### config.mk
export PLATFORM = asap7
export DESIGN_NAME = spi_mem_ctrl_flat
export DESIGN_NICKNAME = d
export VERILOG_FILES = /design/src/rtl/spi_mem_ctrl_pkg.sv /design/src/rtl/spi_mem_ctrl_if.sv /design/src/rtl/spi_mem_ctrl_bit_engine.sv /design/src/rtl/spi_mem_ctrl.sv /design/src/flat_wrapper.sv
export SDC_FILE = /design/constraint.sdc
export NUM_CORES = 1
export LEC_CHECK = 0
export BUFFER_PORTS_ARGS = -buffer_cell BUFx4_ASAP7_75t_R
export CAP_MARGIN = 40
export CORE_ASPECT_RATIO = 0.8
export CORE_UTILIZATION = 60
export CORNER = TC
export CTS_BUF_LIST = BUFx4_ASAP7_75t_R
export CTS_CLUSTER_DIAMETER = 5
export CTS_CLUSTER_SIZE = 24
export DETAILED_ROUTE_END_ITERATION = 8
export MAX_ROUTING_LAYER = M5
export PLACE_DENSITY_LB_ADDON = 0.12
export SKIP_LAST_GASP = 1
export SLEW_MARGIN = 10
export SYNTH_ARGS = -nofsm -noshare
export SYNTH_HDL_FRONTEND = slang
export SYNTH_HIERARCHICAL = 1
export SYNTH_MINIMUM_KEEP_SIZE = 0
export SYNTH_SLANG_ARGS = --single-unit
### constraint.sdc
# times in ps, capacitances in fF
create_clock -name clk -period 700 [get_ports clk]
set_input_delay 0 -clock clk [delete_from_list [all_inputs] [get_ports clk]]
set_output_delay 0 -clock clk [all_outputs]
set_load 2 [all_outputs]
### src/rtl/spi_mem_ctrl_pkg.sv
// spi_mem_pkg: shared commands, size encodings, FSM states and helpers for spi_mem_ctrl.
// FAST_READ_EN adds the DUMMY state and selects the 0x0B read command.
package spi_mem_pkg;
  localparam logic [7:0] CMD_READ = 8'h03;
  localparam logic [7:0] CMD_WRITE = 8'h02;
  localparam logic [7:0] CMD_FAST_READ = 8'h0B;
`ifdef FAST_READ_EN
  localparam logic [7:0] CMD_RD = CMD_FAST_READ;
`else
  localparam logic [7:0] CMD_RD = CMD_READ;
`endif
  localparam logic [1:0] SZ_WORD = 2'b00;
  localparam logic [1:0] SZ_BYTE = 2'b01;
  localparam logic [1:0] SZ_HALF = 2'b10;
  typedef enum logic [2:0] {
    S_IDLE,
    S_CMD,
    S_ADDR,
`ifdef FAST_READ_EN
    S_DUMMY,
`endif
    S_DATA,
    S_GAP,
    S_ERR
  } state_t;
  function automatic logic [2:0] size_to_bytes(input logic [1:0] s);
    return s == SZ_WORD ? 3'd4 : s == SZ_BYTE ? 3'd1 : s == SZ_HALF ? 3'd2 : 3'd0;
  endfunction
  function automatic logic [31:0] byte_swap(input logic [31:0] w);
    return {w[7:0], w[15:8], w[23:16], w[31:24]};
  endfunction
endpackage

### src/rtl/spi_mem_ctrl_if.sv
// spi_mem_ctrl_if: load/store request and response port of the SPI memory controller.
interface spi_mem_ctrl_if #(parameter int ADDR_W = 24) ();
  logic req_valid, req_ready, req_we, rsp_valid, rsp_err;
  logic [ADDR_W-1:0] req_addr;
  logic [1:0] req_size;
  logic [31:0] req_wdata, rsp_rdata;
  modport master(output req_valid, req_addr, req_we, req_size, req_wdata,
                 input req_ready, rsp_valid, rsp_rdata, rsp_err);
  modport slave(input req_valid, req_addr, req_we, req_size, req_wdata,
                output req_ready, rsp_valid, rsp_rdata, rsp_err);
endinterface

### src/rtl/spi_mem_ctrl_bit_engine.sv
// spi_bit_engine: shifts one left-aligned field of up to 32 bits out on mosi and in from miso.
// A start in the done cycle chains the next field with no idle SCK period.
module spi_bit_engine #(parameter int SCK_DIV = 1) (
  input  logic        clk,
  input  logic        reset,
  input  logic        start,
  input  logic [5:0]  width,
  input  logic [31:0] tx,
  input  logic        miso,
  output logic        done,
  output logic        sck,
  output logic        mosi,
  output logic [31:0] rx
);
  localparam int DW = $clog2(SCK_DIV + 1);
  logic busy, phase, half_end;
  logic [DW-1:0] div;
  logic [5:0] cnt;
  logic [31:0] sr;
  assign half_end = busy && div == DW'(SCK_DIV - 1);
  assign done = half_end && phase && cnt == 6'd1;
  assign sck = busy && phase;
  assign mosi = busy && sr[31];
  always_ff @(posedge clk or posedge reset)
    if (reset) begin
      busy <= 1'b0;
      phase <= 1'b0;
      div <= '0;
      cnt <= '0;
      sr <= '0;
      rx <= '0;
    end else begin
      if (half_end && !phase) rx <= {rx[30:0], miso};
      if (start) begin
        busy <= 1'b1;
        phase <= 1'b0;
        div <= '0;
        cnt <= width;
        sr <= tx;
      end else if (half_end) begin
        div <= '0;
        phase <= !phase;
        if (phase) begin
          sr <= sr << 1;
          cnt <= cnt - 6'd1;
          busy <= cnt != 6'd1;
        end
      end else if (busy) div <= div + DW'(1);
    end
endmodule

### src/rtl/spi_mem_ctrl.sv
// spi_mem_ctrl: SPI mode-0 memory controller: address decode, error checks and frame FSM.
// Define FAST_READ_EN for 0x0B reads with 8 dummy SCK cycles before the data phase.
module spi_mem_ctrl
  import spi_mem_pkg::*;
#(
  parameter int ADDR_W = 24,
  parameter int N_CS = 2,
  parameter int SCK_DIV = 1,
  parameter int CS_GAP = 2
) (
  input  logic                     clk,
  input  logic                     reset,
  spi_mem_ctrl_if.slave            bus,
  input  logic [N_CS*ADDR_W-1:0]   dev_base,
  input  logic [N_CS-1:0]          wp_mask,
  output logic [N_CS-1:0]          cs_n,
  output logic                     sck,
  output logic                     mosi,
  input  logic                     miso
);
  localparam int SW = N_CS > 1 ? $clog2(N_CS) : 1;
  localparam int GW = $clog2(CS_GAP + 1);
  state_t state, state_n;
  logic [SW-1:0] sel, dev;
  logic [ADDR_W-1:0] base, off;
  logic [2:0] nbytes;
  logic [31:0] wswap, tx, rx;
  logic [5:0] width;
  logic [GW-1:0] gap;
  logic we, accept, err, start, done, data_done;
  always_comb begin
    sel = '0;
    base = dev_base[ADDR_W-1:0];
    for (int i = 1; i < N_CS; i++)
      if (bus.req_addr >= dev_base[i*ADDR_W +: ADDR_W]) begin
        sel = SW'(i);
        base = dev_base[i*ADDR_W +: ADDR_W];
      end
  end
  assign err = bus.req_addr < dev_base[ADDR_W-1:0] || bus.req_size == 2'b11 || (bus.req_we && wp_mask[sel]);
  assign accept = bus.req_valid && state == S_IDLE;
  assign bus.req_ready = state == S_IDLE;
  assign data_done = state == S_DATA && done;
  assign cs_n = state inside {S_CMD, S_ADDR, S_DATA
`ifdef FAST_READ_EN
    , S_DUMMY
`endif
  } ? ~(N_CS'(1) << dev) : '1;
  always_comb begin
    state_n = state;
    start = 1'b0;
    width = '0;
    tx = '0;
    case (state)
      S_IDLE: if (accept) begin
        state_n = err ? S_ERR : S_CMD;
        start = !err;
        width = 6'd8;
        tx = {bus.req_we ? CMD_WRITE : CMD_RD, 24'h0};
      end
      S_CMD: if (done) begin
        state_n = S_ADDR;
        start = 1'b1;
        width = 6'(ADDR_W);
        tx = 32'(off) << (32 - ADDR_W);
      end
`ifdef FAST_READ_EN
      S_ADDR: if (done) begin
        state_n = we ? S_DATA : S_DUMMY;
        start = 1'b1;
        width = we ? {nbytes, 3'b0} : 6'd8;
        tx = we ? wswap : '0;
      end
      S_DUMMY: if (done) begin
        state_n = S_DATA;
        start = 1'b1;
        width = {nbytes, 3'b0};
      end
`else
      S_ADDR: if (done) begin
        state_n = S_DATA;
        start = 1'b1;
        width = {nbytes, 3'b0};
        tx = we ? wswap : '0;
      end
`endif
      S_DATA: state_n = done ? S_GAP : S_DATA;
      S_GAP: state_n = gap == GW'(CS_GAP - 1) ? S_IDLE : S_GAP;
      default: state_n = S_IDLE;
    endcase
  end
  always_ff @(posedge clk or posedge reset)
    if (reset) begin
      state <= S_IDLE;
      dev <= '0;
      off <= '0;
      we <= 1'b0;
      nbytes <= '0;
      wswap <= '0;
      gap <= '0;
      bus.rsp_valid <= 1'b0;
      bus.rsp_err <= 1'b0;
      bus.rsp_rdata <= '0;
    end else begin
      state <= state_n;
      gap <= state == S_GAP ? gap + GW'(1) : '0;
      bus.rsp_valid <= (accept && err) || data_done;
      if (accept) begin
        dev <= sel;
        off <= bus.req_addr - base;
        we <= bus.req_we;
        nbytes <= size_to_bytes(bus.req_size);
        wswap <= byte_swap(bus.req_wdata);
      end
      if (accept && err) begin
        bus.rsp_err <= 1'b1;
        bus.rsp_rdata <= '0;
      end
      // the received field sits in the low bits, first byte highest; left-align then swap
      if (data_done) begin
        bus.rsp_err <= 1'b0;
        bus.rsp_rdata <= we ? '0 : byte_swap(rx << (6'd32 - {nbytes, 3'b0}));
      end
    end
  spi_bit_engine #(.SCK_DIV(SCK_DIV)) u_eng (
    .clk(clk), .reset(reset), .start(start), .width(width), .tx(tx),
    .miso(miso), .done(done), .sck(sck), .mosi(mosi), .rx(rx)
  );
endmodule
### src/flat_wrapper.sv
// flat-port wrapper written by rule: the top's interface ports become plain ports
module spi_mem_ctrl_flat import spi_mem_pkg::*;
#(
  parameter int ADDR_W = 24,
  parameter int N_CS = 2,
  parameter int SCK_DIV = 1,
  parameter int CS_GAP = 2
)
  (clk, reset, dev_base, wp_mask, cs_n, sck, mosi, miso, bus_req_valid, bus_req_addr, bus_req_we, bus_req_size, bus_req_wdata, bus_req_ready, bus_rsp_valid, bus_rsp_rdata, bus_rsp_err);
  spi_mem_ctrl_if #(.ADDR_W(ADDR_W)) bus_i ();
  input  logic clk;
  input  logic reset;
  input  logic [N_CS*ADDR_W-1:0] dev_base;
  input  logic [N_CS-1:0] wp_mask;
  output logic [N_CS-1:0] cs_n;
  output logic sck;
  output logic mosi;
  input  logic miso;
  input wire logic [$bits(bus_i.req_valid)-1:0] bus_req_valid;
  input wire logic [$bits(bus_i.req_addr)-1:0] bus_req_addr;
  input wire logic [$bits(bus_i.req_we)-1:0] bus_req_we;
  input wire logic [$bits(bus_i.req_size)-1:0] bus_req_size;
  input wire logic [$bits(bus_i.req_wdata)-1:0] bus_req_wdata;
  output wire logic [$bits(bus_i.req_ready)-1:0] bus_req_ready;
  output wire logic [$bits(bus_i.rsp_valid)-1:0] bus_rsp_valid;
  output wire logic [$bits(bus_i.rsp_rdata)-1:0] bus_rsp_rdata;
  output wire logic [$bits(bus_i.rsp_err)-1:0] bus_rsp_err;
  assign bus_i.req_valid = bus_req_valid;
  assign bus_i.req_addr = bus_req_addr;
  assign bus_i.req_we = bus_req_we;
  assign bus_i.req_size = bus_req_size;
  assign bus_i.req_wdata = bus_req_wdata;
  assign bus_req_ready = bus_i.req_ready;
  assign bus_rsp_valid = bus_i.rsp_valid;
  assign bus_rsp_rdata = bus_i.rsp_rdata;
  assign bus_rsp_err = bus_i.rsp_err;
  spi_mem_ctrl #(.ADDR_W(ADDR_W), .N_CS(N_CS), .SCK_DIV(SCK_DIV), .CS_GAP(CS_GAP)) u_core (.clk(clk), .reset(reset), .bus(bus_i), .dev_base(dev_base), .wp_mask(wp_mask), .cs_n(cs_n), .sck(sck), .mosi(mosi), .miso(miso));
endmodule
# Word-level counts from Yosys, hierarchy flattened
# Index checks and enable logic that the tools add are counted.
# totals
out_inout_bits	39
reg_bits	173
in_bits	113
elab_cells	114
# op_classes
bitwise_logic	2
eq_ne	13
n_reduce_logical	25
shift	2
muxes	48
magnitude_cmp	3
add_sub_neg	5
# op_table
operator	count
32-bit two-way mux	10
32-bit one-hot mux with 3 select lines	1
32-bit by 6-bit << shifter with 32-bit output	1
24-bit greater-or-equal comparator	1
24-bit < comparator	1
24-bit two-way mux	1
3-bit two-way mux	8
6-bit two-way mux	4
24-bit subtractor	1
6-bit one-hot mux with 3 select lines	1
1-bit two-way mux	16
3-bit one-hot mux with 5 select lines	1
1-bit logical AND	10
3-bit by 2-bit equality test with 1-bit output, second input constant	2
6-bit by 1-bit equality test with 1-bit output, second input constant	1
2-bit two-way mux	3
2-bit by 1-bit != test with 1-bit output, second input constant	3
6-bit by 1-bit != test with 1-bit output, second input constant	1
2-bit nonzero test	3
3-bit nonzero test	2
6-bit by 1-bit subtractor with 6-bit output, second input constant	1
6-bit subtractor, first input constant	1
5-bit two-way mux	1
2-bit by 1-bit equality test with 1-bit output, second input constant	2
other kinds (18)	22

# Logic depth before layout (Yosys ltp)
# Gate-level depths: netlist of run 1.
# depth
depth_word	11
ltp_mapped	20
ltp_nobuf	16

# By module
# Netlist of run 1, hierarchy kept.
# modules_own_cells
mod	area_per_inst_um2	instances	cells_per_inst	seq_area_each_um2
spi_mem_ctrl	134.996	1	1074	37.908
spi_bit_engine	51.220	1	329	27.673

# Worst setup path before layout of run 1
# No wires, ideal clock.
# synth_timing
kind	input to register
from	in bus_req_addr[23]
to	reg u_core.off[20]
slack_ps	130.1
arrival_time_ps	543.2
path_buffers	4
stages	20
setup_ps	26.7
t_required_ps	673.3
cell_sequence	BUFx3 XNOR2x1 AND4x1 AND4x1 BUFx3 AND3x4 BUFx6f NAND2x2 BUFx3 AND2x2 NAND2x1 OA21x2 NOR2x1 FAx1 AO31x2 AO31x2 AOI211x1 OA221x2 OA211x2 AOI211x1
# synth_via
elab_chain_cells	3
# synth_rtl
item	line_no	source
start: declaration	flat_wrapper.sv:20	input wire logic [$bits(bus_i.req_addr)-1:0] bus_req_addr;
24-bit greater-or-equal comparator	spi_mem_ctrl.sv:35	if (bus.req_addr >= dev_base[i*ADDR_W +: ADDR_W]) begin
24-bit two-way mux	spi_mem_ctrl.sv:35	
24-bit subtractor	spi_mem_ctrl.sv:110	off <= bus.req_addr - base;
end signal: assignment	spi_mem_ctrl.sv:110	
end: declaration	spi_mem_ctrl.sv:25	logic [ADDR_W-1:0] base, off;
# Every way passes these cells.
# A chain may end at the register's enable or synchronous reset.

# Worst setup path in the final report of run 1
# layout_timing
from	in bus_req_addr[10]
to	reg u_core.off[22]
# layout_via
elab_chain_cells	3
# layout_rtl
item	line_no
24-bit greater-or-equal comparator	spi_mem_ctrl.sv:35
24-bit two-way mux	spi_mem_ctrl.sv:35
24-bit subtractor (*)	spi_mem_ctrl.sv:110
# Mark *: on every way between the ends. The rest lies on a longest branch, timed or not.

==> results of run 1 <==
## cells in the final DEF (no fill, tap or decap), drive strengths merged, types with 38 or more instances in the layout
cell type  Yosys  layout
OA21         103     103
TIEHI          2     173
AND3          58      58
INV          186     197
BUF           91     346
DFFASRHQN    173     173
AND2         111     111
AO221         41      41
NAND2        136     136
AO21          97      97
NOR2          38      38
## where the power goes
| group | internal (mW) | leakage (nW) | switching (mW) |
|---|---|---|---|
| combinational | 0.380 | 139 | 0.334 |
| sequential | 0.396 | 29.6 | 0.0905 |
| clock | 0.0558 | 3.55 | 0.113 |
## cells in the mapped netlist (all sizes together) (5+ instances only)
library cell / instances
INV: 186
DFFASRHQN: 173
NAND2: 136
AND2: 111
OA21: 103
AO21: 97
BUF: 91
AND3: 58
AO221: 41
NOR2: 38
AO32: 33
OR3: 33
OR2: 31
MAJ: 29
OA211: 28
XNOR2: 28
OAI22: 25
AND4: 20
AO22: 17
AOI211: 16
OR4: 16
OAI21: 14
AOI22: 13
XOR2: 12
AO211: 9
AOI21: 7
OA31: 6
OA22: 5
## flip-flops by register name, summed over array words and instances, names as in the netlist
register,count
u_core/bus.rsp_rdata,32
u_core/u_eng/rx,32
u_core/u_eng/sr,32
u_core/wswap,32
u_core/off,24
u_core/u_eng/cnt,6
u_core/nbytes,3
u_core/state,3
u_core/gap,2
u_core/bus.rsp_err,1
u_core/bus.rsp_valid,1
u_core/dev,1
u_core/u_eng/busy,1
u_core/u_eng/div,1
u_core/u_eng/phase,1
u_core/we,1
## stage by stage
stage          hold WS (ps)  utilization, %
2_1_floorplan          9.47               -
3_3_place_gp           34.7            66.7
4_1_cts               0.131            72.0
6_report               6.47            72.3
5_1_grt                1.15            72.3
3_5_place_dp           34.2            67.1
## path summary, 6_finish.rpt
kind | from | end | slack (ps) | cells after the start
min | bus_req_we | u_core/u_eng/sr[24]$_DFFE_PP0P_ | 6 | 6
max in group asynchronous | reset | u_core/u_eng/sr[4]$_DFFE_PP0P_ | 588 | 7
max | bus_req_addr[10] | u_core/off[22]$_DFFE_PP0P_ | 147 | 16
min reg2reg | u_core/bus.rsp_err$_DFFE_PP0P_ | u_core/bus.rsp_err$_DFFE_PP0P_ | 57 | 1
min in group asynchronous | reset | u_core/u_eng/rx[31]$_DFFE_PP0P_ | 10 | 6
max reg2reg | u_core/u_eng/busy$_DFFE_PP0P_ | u_core/u_eng/sr[24]$_DFFE_PP0P_ | 203 | 10
## cell type report
cell class / instances / area (um2) / share of cell area, %
multi-input combinational: 950 / 104 / 46.7
sequential: 173 / 65.6 / 29.5
timing repair buffer: 328 / 30.3 / 13.6
inverter: 186 / 8.25 / 3.71
tie: 176 / 7.70 / 3.46
tap: 116 / 3.38 / 1.52
clock buffer: 18 / 1.84 / 0.825
clock inverter: 13 / 1.62 / 0.727
## logic make-up (layout without fill, tap and decap cells)
group | after synthesis | after routing | synth area share [%]
compound gates | 426 | 426 | 28.0
xor+xnor | 40 | 40 | 3.51
fa+ha+maj | 30 | 30 | 2.15
buf+inv | 277 | 545 | 8.89
flops | 173 | 173 | 35.2
other cells | 3 | 176 | 0.0705
simple gates | 454 | 454 | 22.1
## per-layer routing
| metal | share of wire (%) | up-vias | global-route usage, % | wire (um) |
|---|---|---|---|---|
| M7 | 0 | - | - | 0 |
| M6 | 0 | 0 | - | 0 |
| M5 | 2.1 | 0 | 2.45 | 92 |
| M4 | 13 | 115 | 3.19 | 558 |
| M3 | 45 | 1157 | 24.3 | 1960 |
| M2 | 40 | 8139 | 36.4 | 1710 |
| M1 | - | 5537 | - | - |
## critical path, delay by kind of cell
family	cells	cell delay, ps
xor+xnor	1	22
fa+ha+maj	1	41
simple gates	1	34
compound gates	11	442
buf+inv	2	73
==> impl_metrics.tcl, run 1 <==
set metrics [dict create \
    critPathLaunchType "input pin" \
    ys_warn_count 34 \
    tightest_slew_ps 235 \
    wl_per_cell_um 2.21 \
    finalClockSkew_ps 7.47 \
    rows 58 \
    cts_sinks 173 \
    nets 1946 \
    end_kind "register" \
    die_y_um 17.8 \
    power.density_nw_per_um2 6150 \
    hold_class "input pin to register" \
    clk_transition_reported_paths_ps 31 \
    start_util_pct 60.5 \
    cts_hold_buf 158 \
    vias 14900 \
    hold_violations 0 \
    synthDistinctLibCells 54 \
    peakVddDrop_uv 3150 \
    worstSetupPathType "input pin to register" \
    antenna_cells 0 \
    track_usage_pct 17.5 \
    ys_seq_area_share_pct 35.2 \
    cap_violations 0 \
    post-cts-setup-buffers 0 \
    synthTopCellsByArea "DFFASRHQNx1, NAND2x1, OA21x2" \
    synth_largest_area_cell "DFFASRHQNx1" \
    leakagePower_nw 172 \
    grt_first_pass_wirelength_um 6830 \
    final_design_area_no_fill_um2 223 \
    power_mw 1.37 \
    cts_tree "built" \
    place_ws_ps 71.9 \
    cp.required_ps 770 \
    instances_no_fill 1960 \
    slowest_delay_ps 63 \
    synthCells 1403 \
    setup_slack_ps 147 \
    syn_area_per_cell_um2 0.133 \
    wl_um 4320 \
    cts-root-buf "BUFx4" \
    finalSetupViolCount 0 \
    die_w_um 21.7 \
    grt_start_max_net_pins 121 \
    drive_above_1_share_pct 41.6 \
    crit_chain "BUFx4, XNOR2x1, OA211x2, AO221x1, AO221x1, AOI21x1, NAND2x1, BUFx3, AO21x1, FAx1, AO31x2, AO31x2, AOI211x1, OA221x2, AO221x1, OA211x2" \
    cpMaxStageDelayCell "OA221x2" \
    coreArea_um2 308 \
    drtPass1Iterations 4 \
    hpwl_um 3060 \
    area.growth.synth_to_final_pct 19.6 \
    grt_pass1_vias 13300 \
    synth.top_cell.area_share_pct 35.2 \
    period_minus_slack_ps 553 \
    synth_flop_cell "DFFASRHQNx1" \
    dieArea_um2 385 \
    synth_area_um2 186 \
    io_pins 152 \
    fillers 1594 \
    cts_buffer_depth 2 \
    synth-async-reset-ratio_pct 100 \
    overflow 0 \
    cp_data_arrival_time_ps 622 \
    worstPathMaxFanout 16 \
    drc_errors 0 \
    setup-tns-final_ps 0 \
    drv_slew 0 \
    portBuffers 151 \
    cts-resized-gates 0 \
    status "complete, no violations" \
    clock.fmax_mhz 1810 \
    h-tree-depth 4 \
    placedInstanceArea_um2 207 \
    vias_per_cell 7.63 \
    slew_headroom_pct 26.6 \
    numCtsBuffers 17 \
    crit_top_cell "AO221x1" \
    rsz0062_at_grt "false" \
    clock_latency_ps 81 \
    dp_cells 1767 \
    gp_congestion 0.674 \
    final_antenna_net_count 0 \
    fin_crit_sh_pct 78.9 \
    drt_iter0_markers 434 \
    synth-seq-cells 173 \
]
Note: power is estimated with default switching activity, not from simulation.
==> run 2: changes to the inputs <==
--- a/config.mk
+++ b/config.mk
@@ -5,6 +5,7 @@
 export SDC_FILE = /design/constraint.sdc
 export NUM_CORES = 1
 export LEC_CHECK = 0
+export ABC_AREA = 1
 export BUFFER_PORTS_ARGS = -buffer_cell BUFx4_ASAP7_75t_R
 export CAP_MARGIN = 40
 export CORE_ASPECT_RATIO = 0.8
==> constraint.sdc (replaced) <==
# times in ps, capacitances in fF
create_clock -name clk -period 510 [get_ports clk]
set_input_delay 0 -clock clk [delete_from_list [all_inputs] [get_ports clk]]
set_output_delay 0 -clock clk [all_outputs]
set_load 2 [all_outputs]
==> impl_metrics.tcl, run 2 <==
set metrics [dict create \
    die_y_um 18.5 \
    synth-async-reset-ratio_pct 100 \
    grt_start_max_net_pins 72 \
    cp_data_arrival_time_ps 495 \
    synth_flop_cell "DFFASRHQNx1" \
    period_minus_slack_ps 435 \
    io_pins 152 \
    drt_iter0_markers 385 \
    synthCells 1665 \
    synth-seq-cells 173 \
    setup-tns-final_ps 0 \
    drc_errors 0 \
    clock.fmax_mhz 2300 \
    status "complete, no violations" \
    finalClockSkew_ps 7.36 \
    clock_latency_ps 81 \
    grt_pass1_vias 14200 \
    vias_per_cell 6.99 \
    h-tree-depth 4 \
    dp_cells 2044 \
    rsz0062_at_grt "false" \
    drv_slew 0 \
    wl_um 4360 \
    area.growth.synth_to_final_pct 17.6 \
    crit_chain "AND2x2, NOR2x1, BUFx3, INVx1, AND3x1, INVx1, OAI22x1" \
    end_kind "register" \
    cp.required_ps 569 \
    ff2ff_path_depth 7 \
    vias 15500 \
    pwr-share-seq_pct 32.0 \
    critPathLaunchType "register" \
    wl_per_cell_um 1.96 \
    yosys-top-cells-count "INVx1, NOR2x1, AO21x1, DFFASRHQNx1, NAND2x1" \
    cts_buffer_depth 2 \
    cts_tree "built" \
    r2r_start "u_core/nbytes[1]$_DFFE_PP0P_" \
    power.density_nw_per_um2 7650 \
    p_clk_share_pct 13.1 \
    final_cell_mix "INVx1, NOR2x1, AO21x1, DFFASRHQNx1, TIEHIx1" \
    gp_congestion 0.676 \
    cts_sinks 173 \
    crit_end "u_core/bus.rsp_rdata[24]$_DFFE_PP0P_" \
    syn_area_per_cell_um2 0.123 \
    worstPathMaxFanout 19 \
    dieArea_um2 420 \
    synth_largest_area_cell "DFFASRHQNx1" \
    start_util_pct 61.3 \
    clk_transition_reported_paths_ps 29 \
    peakVddDrop_uv 6160 \
    nets 2203 \
    synthDistinctLibCells 41 \
    hold_class "input pin to register" \
    critPathLaunch "u_core/nbytes[1]$_DFFE_PP0P_" \
    tightest_slew_ps 223 \
    numCtsBuffers 17 \
    rows 60 \
    fin_crit_sh_pct 85.4 \
    drtPass1Iterations 4 \
    leakagePower_nw 175 \
    instances_no_fill 2222 \
    fillers 1814 \
    r2r-end "u_core/bus.rsp_rdata[24]$_DFFE_PP0P_" \
    grt_first_pass_wirelength_um 7060 \
    synth_area_um2 205 \
    post-synth-top-count-cell "INVx1" \
    hold_violations 0 \
    ys_seq_area_share_pct 32.0 \
    cts-root-buf "BUFx4" \
    crit_top_cell "INVx1" \
    slowest_delay_ps 78 \
    hold_ws_ps 2.07 \
    portBuffers 151 \
    finalSetupViolCount 0 \
    antenna_cells 0 \
    intPower_mw 0.996 \
    overflow 0 \
    synth.top_cell.area_share_pct 32.0 \
    ys_warn_count 34 \
    worstSetupPathType "register to register" \
    mostFrequentLayoutCell "INVx1" \
    cpMaxStageDelayCell "DFFASRHQNx1" \
    coreArea_um2 334 \
    track_usage_pct 16.7 \
    r2r_slack_ps 75 \
    synthTopCellsByArea "DFFASRHQNx1, NOR2x1, AO21x1" \
    post-cts-setup-buffers 0 \
    slew_headroom_pct 30.3 \
    drive_above_1_share_pct 23.7 \
    combPwrFrac_pct 54.8 \
    power_switching_share_pct 45.9 \
    final_antenna_net_count 0 \
    cap_violations 0 \
    hpwl_um 3340 \
    die_w_um 22.7 \
    p_switching_mw 0.845 \
]
[run 2: changes by cell type after synthesis, sizes merged, moves of 27 or more]
cell,before,now
AND2,111,33
AO21,97,181
AO221,41,4
AOI21,7,125
INV,186,291
NAND3,4,32
NOR2,38,241
OA21,103,16
OAI21,14,109
OR2,31,4
[run 2: critical path: cells and delay by family (launching register included)]
kind / cells / cell delay (ps)
compound gates: 1 / 32
buf+inv: 3 / 137
flops: 1 / 78
simple gates: 3 / 163
[run 2: area by class of cell]
cell class	count	area [um2]	share of cell area (%)
Sequential cell	173	65.6	27.2
Inverter	291	12.9	5.38
Timing Repair Buffer	319	29.2	12.1
Multi-Input combinational cell	1111	118	48.9
Tie cell	176	7.70	3.20
Tap cell	120	3.50	1.45
Clock inverter	13	2.17	0.902
Clock buffer	19	1.94	0.805
[run 2: power groups by stage]
stage               combinational [mW]  clock, mW  sequential (mW)
global route                      1.05      0.254            0.597
floorplan                        0.842          0            0.583
global placement                 0.937          0            0.598
CTS                              0.998      0.242            0.589
detailed placement               0.954          0            0.600
finish                            1.01      0.242            0.590
[run 2: cell families after synthesis]
logic type               synth area share, %
AND/OR/NAND/NOR                         24.7
flip-flops                              32.0
buffers and inverters                   10.4
XOR/XNOR                                4.57
other                                 0.0641
AO/OA/AOI/OAI                           27.8
adder cells (fa/ha/maj)                0.420
[run 2: per-stage QoR]
step | total power [mW] | instance area [um2] | setup slack (ps) | utilization, %
finish | 1.84 | 241 | 74.6 | 72.1
global route | 1.91 | 241 | 58.8 | 72.1
floorplan | 1.42 | 212 | 49.4 | -
CTS | 1.83 | 240 | 72.3 | 71.9
detailed placement | 1.55 | 226 | 24.1 | 67.6
global placement | 1.54 | 225 | 32.9 | 67.4
[run 2: worst min path at each step]
| stage | startpoint | end | slack (ps) | cells after the start |
|---|---|---|---|---|
| floorplan | miso | u_core/u_eng/rx[0]$_DFFE_PP0P_ | 8 | 1 |
| global placement | bus_req_wdata[28] | u_core/wswap[4]$_DFFE_PP0P_ | 32 | 2 |
| detailed placement | reset | u_core/wswap[0]$_DFFE_PP0P_ | 31 | 2 |
| CTS | bus_req_addr[4] | u_core/off[4]$_DFFE_PP0P_ | 0.2 | 5 |
| global route | bus_req_addr[10] | u_core/off[10]$_DFFE_PP0P_ | 1 | 5 |
| finish | bus_req_addr[17] | u_core/off[17]$_DFFE_PP0P_ | 2 | 6 |
[run 2: per-layer routing]
layer / global-route usage [%] / wire (um) / vias to the layer above
M1: - / - / 6024
M2: 30.7 / 1580 / 8419
M3: 26.7 / 2260 / 945
M4: 2.11 / 368 / 135
M5: 3.01 / 148 / 0
M6: - / 0 / 0
M7: - / 0 / -
[run 2: repair_timing]
action / 4_1_cts / 5_1_grt
hold buffers: 142 / 3
endpoints found under the hold margin: 150 / 3
endpoints found under the setup margin: 0 / 0
gates resized for setup: 0 / 0
==> run 3: changes to the inputs <==
--- a/config.mk
+++ b/config.mk
@@ -9,7 +9,7 @@
 export BUFFER_PORTS_ARGS = -buffer_cell BUFx4_ASAP7_75t_R
 export CAP_MARGIN = 40
 export CORE_ASPECT_RATIO = 0.8
-export CORE_UTILIZATION = 60
+export CORE_UTILIZATION = 30
 export CORNER = TC
 export CTS_BUF_LIST = BUFx4_ASAP7_75t_R
 export CTS_CLUSTER_DIAMETER = 5
==> impl_metrics.tcl, run 3 (same netlist as run 2, synthesis figures left out) <==
set metrics [dict create \
    drv_slew 0 \
    placedInstanceArea_um2 230 \
    vias_per_cell 6.52 \
    clock_latency_ps 86 \
    r2r-end "u_core/bus.rsp_rdata[25]$_DFFE_PP0P_" \
    cts_tree "built" \
    io_pins 152 \
    vias 15500 \
    die_w_um 31.2 \
    hold_violations 0 \
    area.growth.synth_to_final_pct 21.5 \
    coreArea_um2 677 \
    grtUsagem4_pct 1.61 \
    grt_first_pass_wirelength_um 7740 \
    post-cts-setup-buffers 0 \
    clk_transition_reported_paths_ps 31 \
    cts_hold_buf 199 \
    grt_start_max_net_pins 57 \
    worstPathMaxFanout 19 \
    finalSetupViolCount 0 \
    track_usage_pct 10.1 \
    nets 2268 \
    rows 86 \
    die_y_um 25.4 \
    wl_per_cell_um 2.09 \
    hold_class "input pin to async pin" \
    use_m2_pct 18.3 \
    h-tree-depth 4 \
    start_util_pct 30.2 \
    final_antenna_net_count 0 \
    end_kind "register" \
    finalClockSkew_ps 8.09 \
    ff2ff_path_depth 7 \
    drt_iter0_markers 324 \
    use_m3_pct 15.8 \
    final_design_area_no_fill_um2 249 \
    grt_pass1_vias 14500 \
    r2r_start "u_core/nbytes[1]$_DFFE_PP0P_" \
    drive_above_1_share_pct 26.0 \
    numCtsBuffers 17 \
    cts-resized-gates 0 \
    clock.fmax_mhz 2250 \
    status "complete, no violations" \
    setup-tns-final_ps 0 \
    cp_data_arrival_time_ps 507 \
    mostFrequentLayoutCell "INVx1" \
    fin_crit_sh_pct 87.3 \
    dieArea_um2 792 \
    multi_input_area_um2 118 \
    worstSetupPathType "register to register" \
    wl_um 4990 \
    cp.required_ps 572 \
    tightest_slew_ps 217 \
    portBuffers 151 \
    fillers 3555 \
    period_minus_slack_ps 445 \
    busiest_layer "M2" \
    r2r_slack_ps 65 \
    cts_buffer_depth 2 \
    drtPass1Iterations 3 \
    leakagePower_nw 181 \
    drc_errors 0 \
    hpwl_um 3870 \
    slew_headroom_pct 32.1 \
    final_cell_mix "INVx1, NOR2x1, BUFx2, AO21x1" \
    rsz0062_at_grt "false" \
    cap_violations 0 \
    cts-root-buf "BUFx4" \
    peakVddDrop_uv 2420 \
    overflow 0 \
    gp_congestion 0.621 \
    critPathLaunchType "register" \
    antenna_cells 0 \
    power.density_nw_per_um2 7600 \
    register_area_um2 65.6 \
    cts_sinks 173 \
]
[run 3: per-stage QoR]
step                setup slack (ps)  hold WS, ps  cells  utilization (%)  power [mW]
floorplan                       49.4         7.90   1838                -        1.42
global placement                16.5         32.3   2150             33.9        1.57
detailed placement              13.0         32.5   2151             33.9        1.58
CTS                             61.5         1.26   2382             36.7        1.90
global route                    44.6        0.863   2383             36.7        1.98
finish                          64.8         8.53   2383             36.7        1.89
[run 3: critical path, stage by stage (launching register included)]
cell and delay (ps):
DFFASRHQNx1 77, AND2x2 71, NOR2x1 23, BUFx3 33
INVx1 39, AND3x1 75, INVx1 70, OAI22x1 33
[run 3: layer usage]
metal / share of wire (%) / up-vias / wire [um]
M6: 0 / 0 / 0
M1: - / 6151 / -
M5: 2.7 / 0 / 137
M7: 0 / - / 0
M4: 4.8 / 117 / 237
M3: 50 / 568 / 2480
M2: 43 / 8707 / 2130
[run 3: power breakdown]
part           switching, mW  leakage (nW)  internal (mW)
clock network          0.170          4.00         0.0790
logic                  0.603           151          0.452
registers             0.0915          26.8          0.495
[run 3: cell type report]
cell class | instances | area share, %
multi-input combinational | 1111 | 47.3
sequential | 173 | 26.4
inverter | 291 | 5.20
clock inverter | 15 | 1.04
tap | 216 | 2.53
clock buffer | 17 | 0.697
tie | 176 | 3.09
timing repair buffer | 384 | 13.7
[run 3: how the worst max path moves through the flow]
stage                                            start                              endpoint  cells after the start
after floorplan                       bus_req_addr[18]       u_core/u_eng/cnt[1]$_DFFE_PP0P_                     18
after global placement                bus_req_addr[19]            u_core/off[13]$_DFFE_PP0P_                     19
after detailed placement              bus_req_addr[20]       u_core/u_eng/sr[30]$_DFFE_PP0P_                     18
after CTS                 u_core/nbytes[1]$_DFFE_PP0P_  u_core/bus.rsp_rdata[28]$_DFFE_PP0P_                      7
after global routing      u_core/nbytes[1]$_DFFE_PP0P_  u_core/bus.rsp_rdata[25]$_DFFE_PP0P_                      7
final                     u_core/nbytes[1]$_DFFE_PP0P_  u_core/bus.rsp_rdata[25]$_DFFE_PP0P_                      7
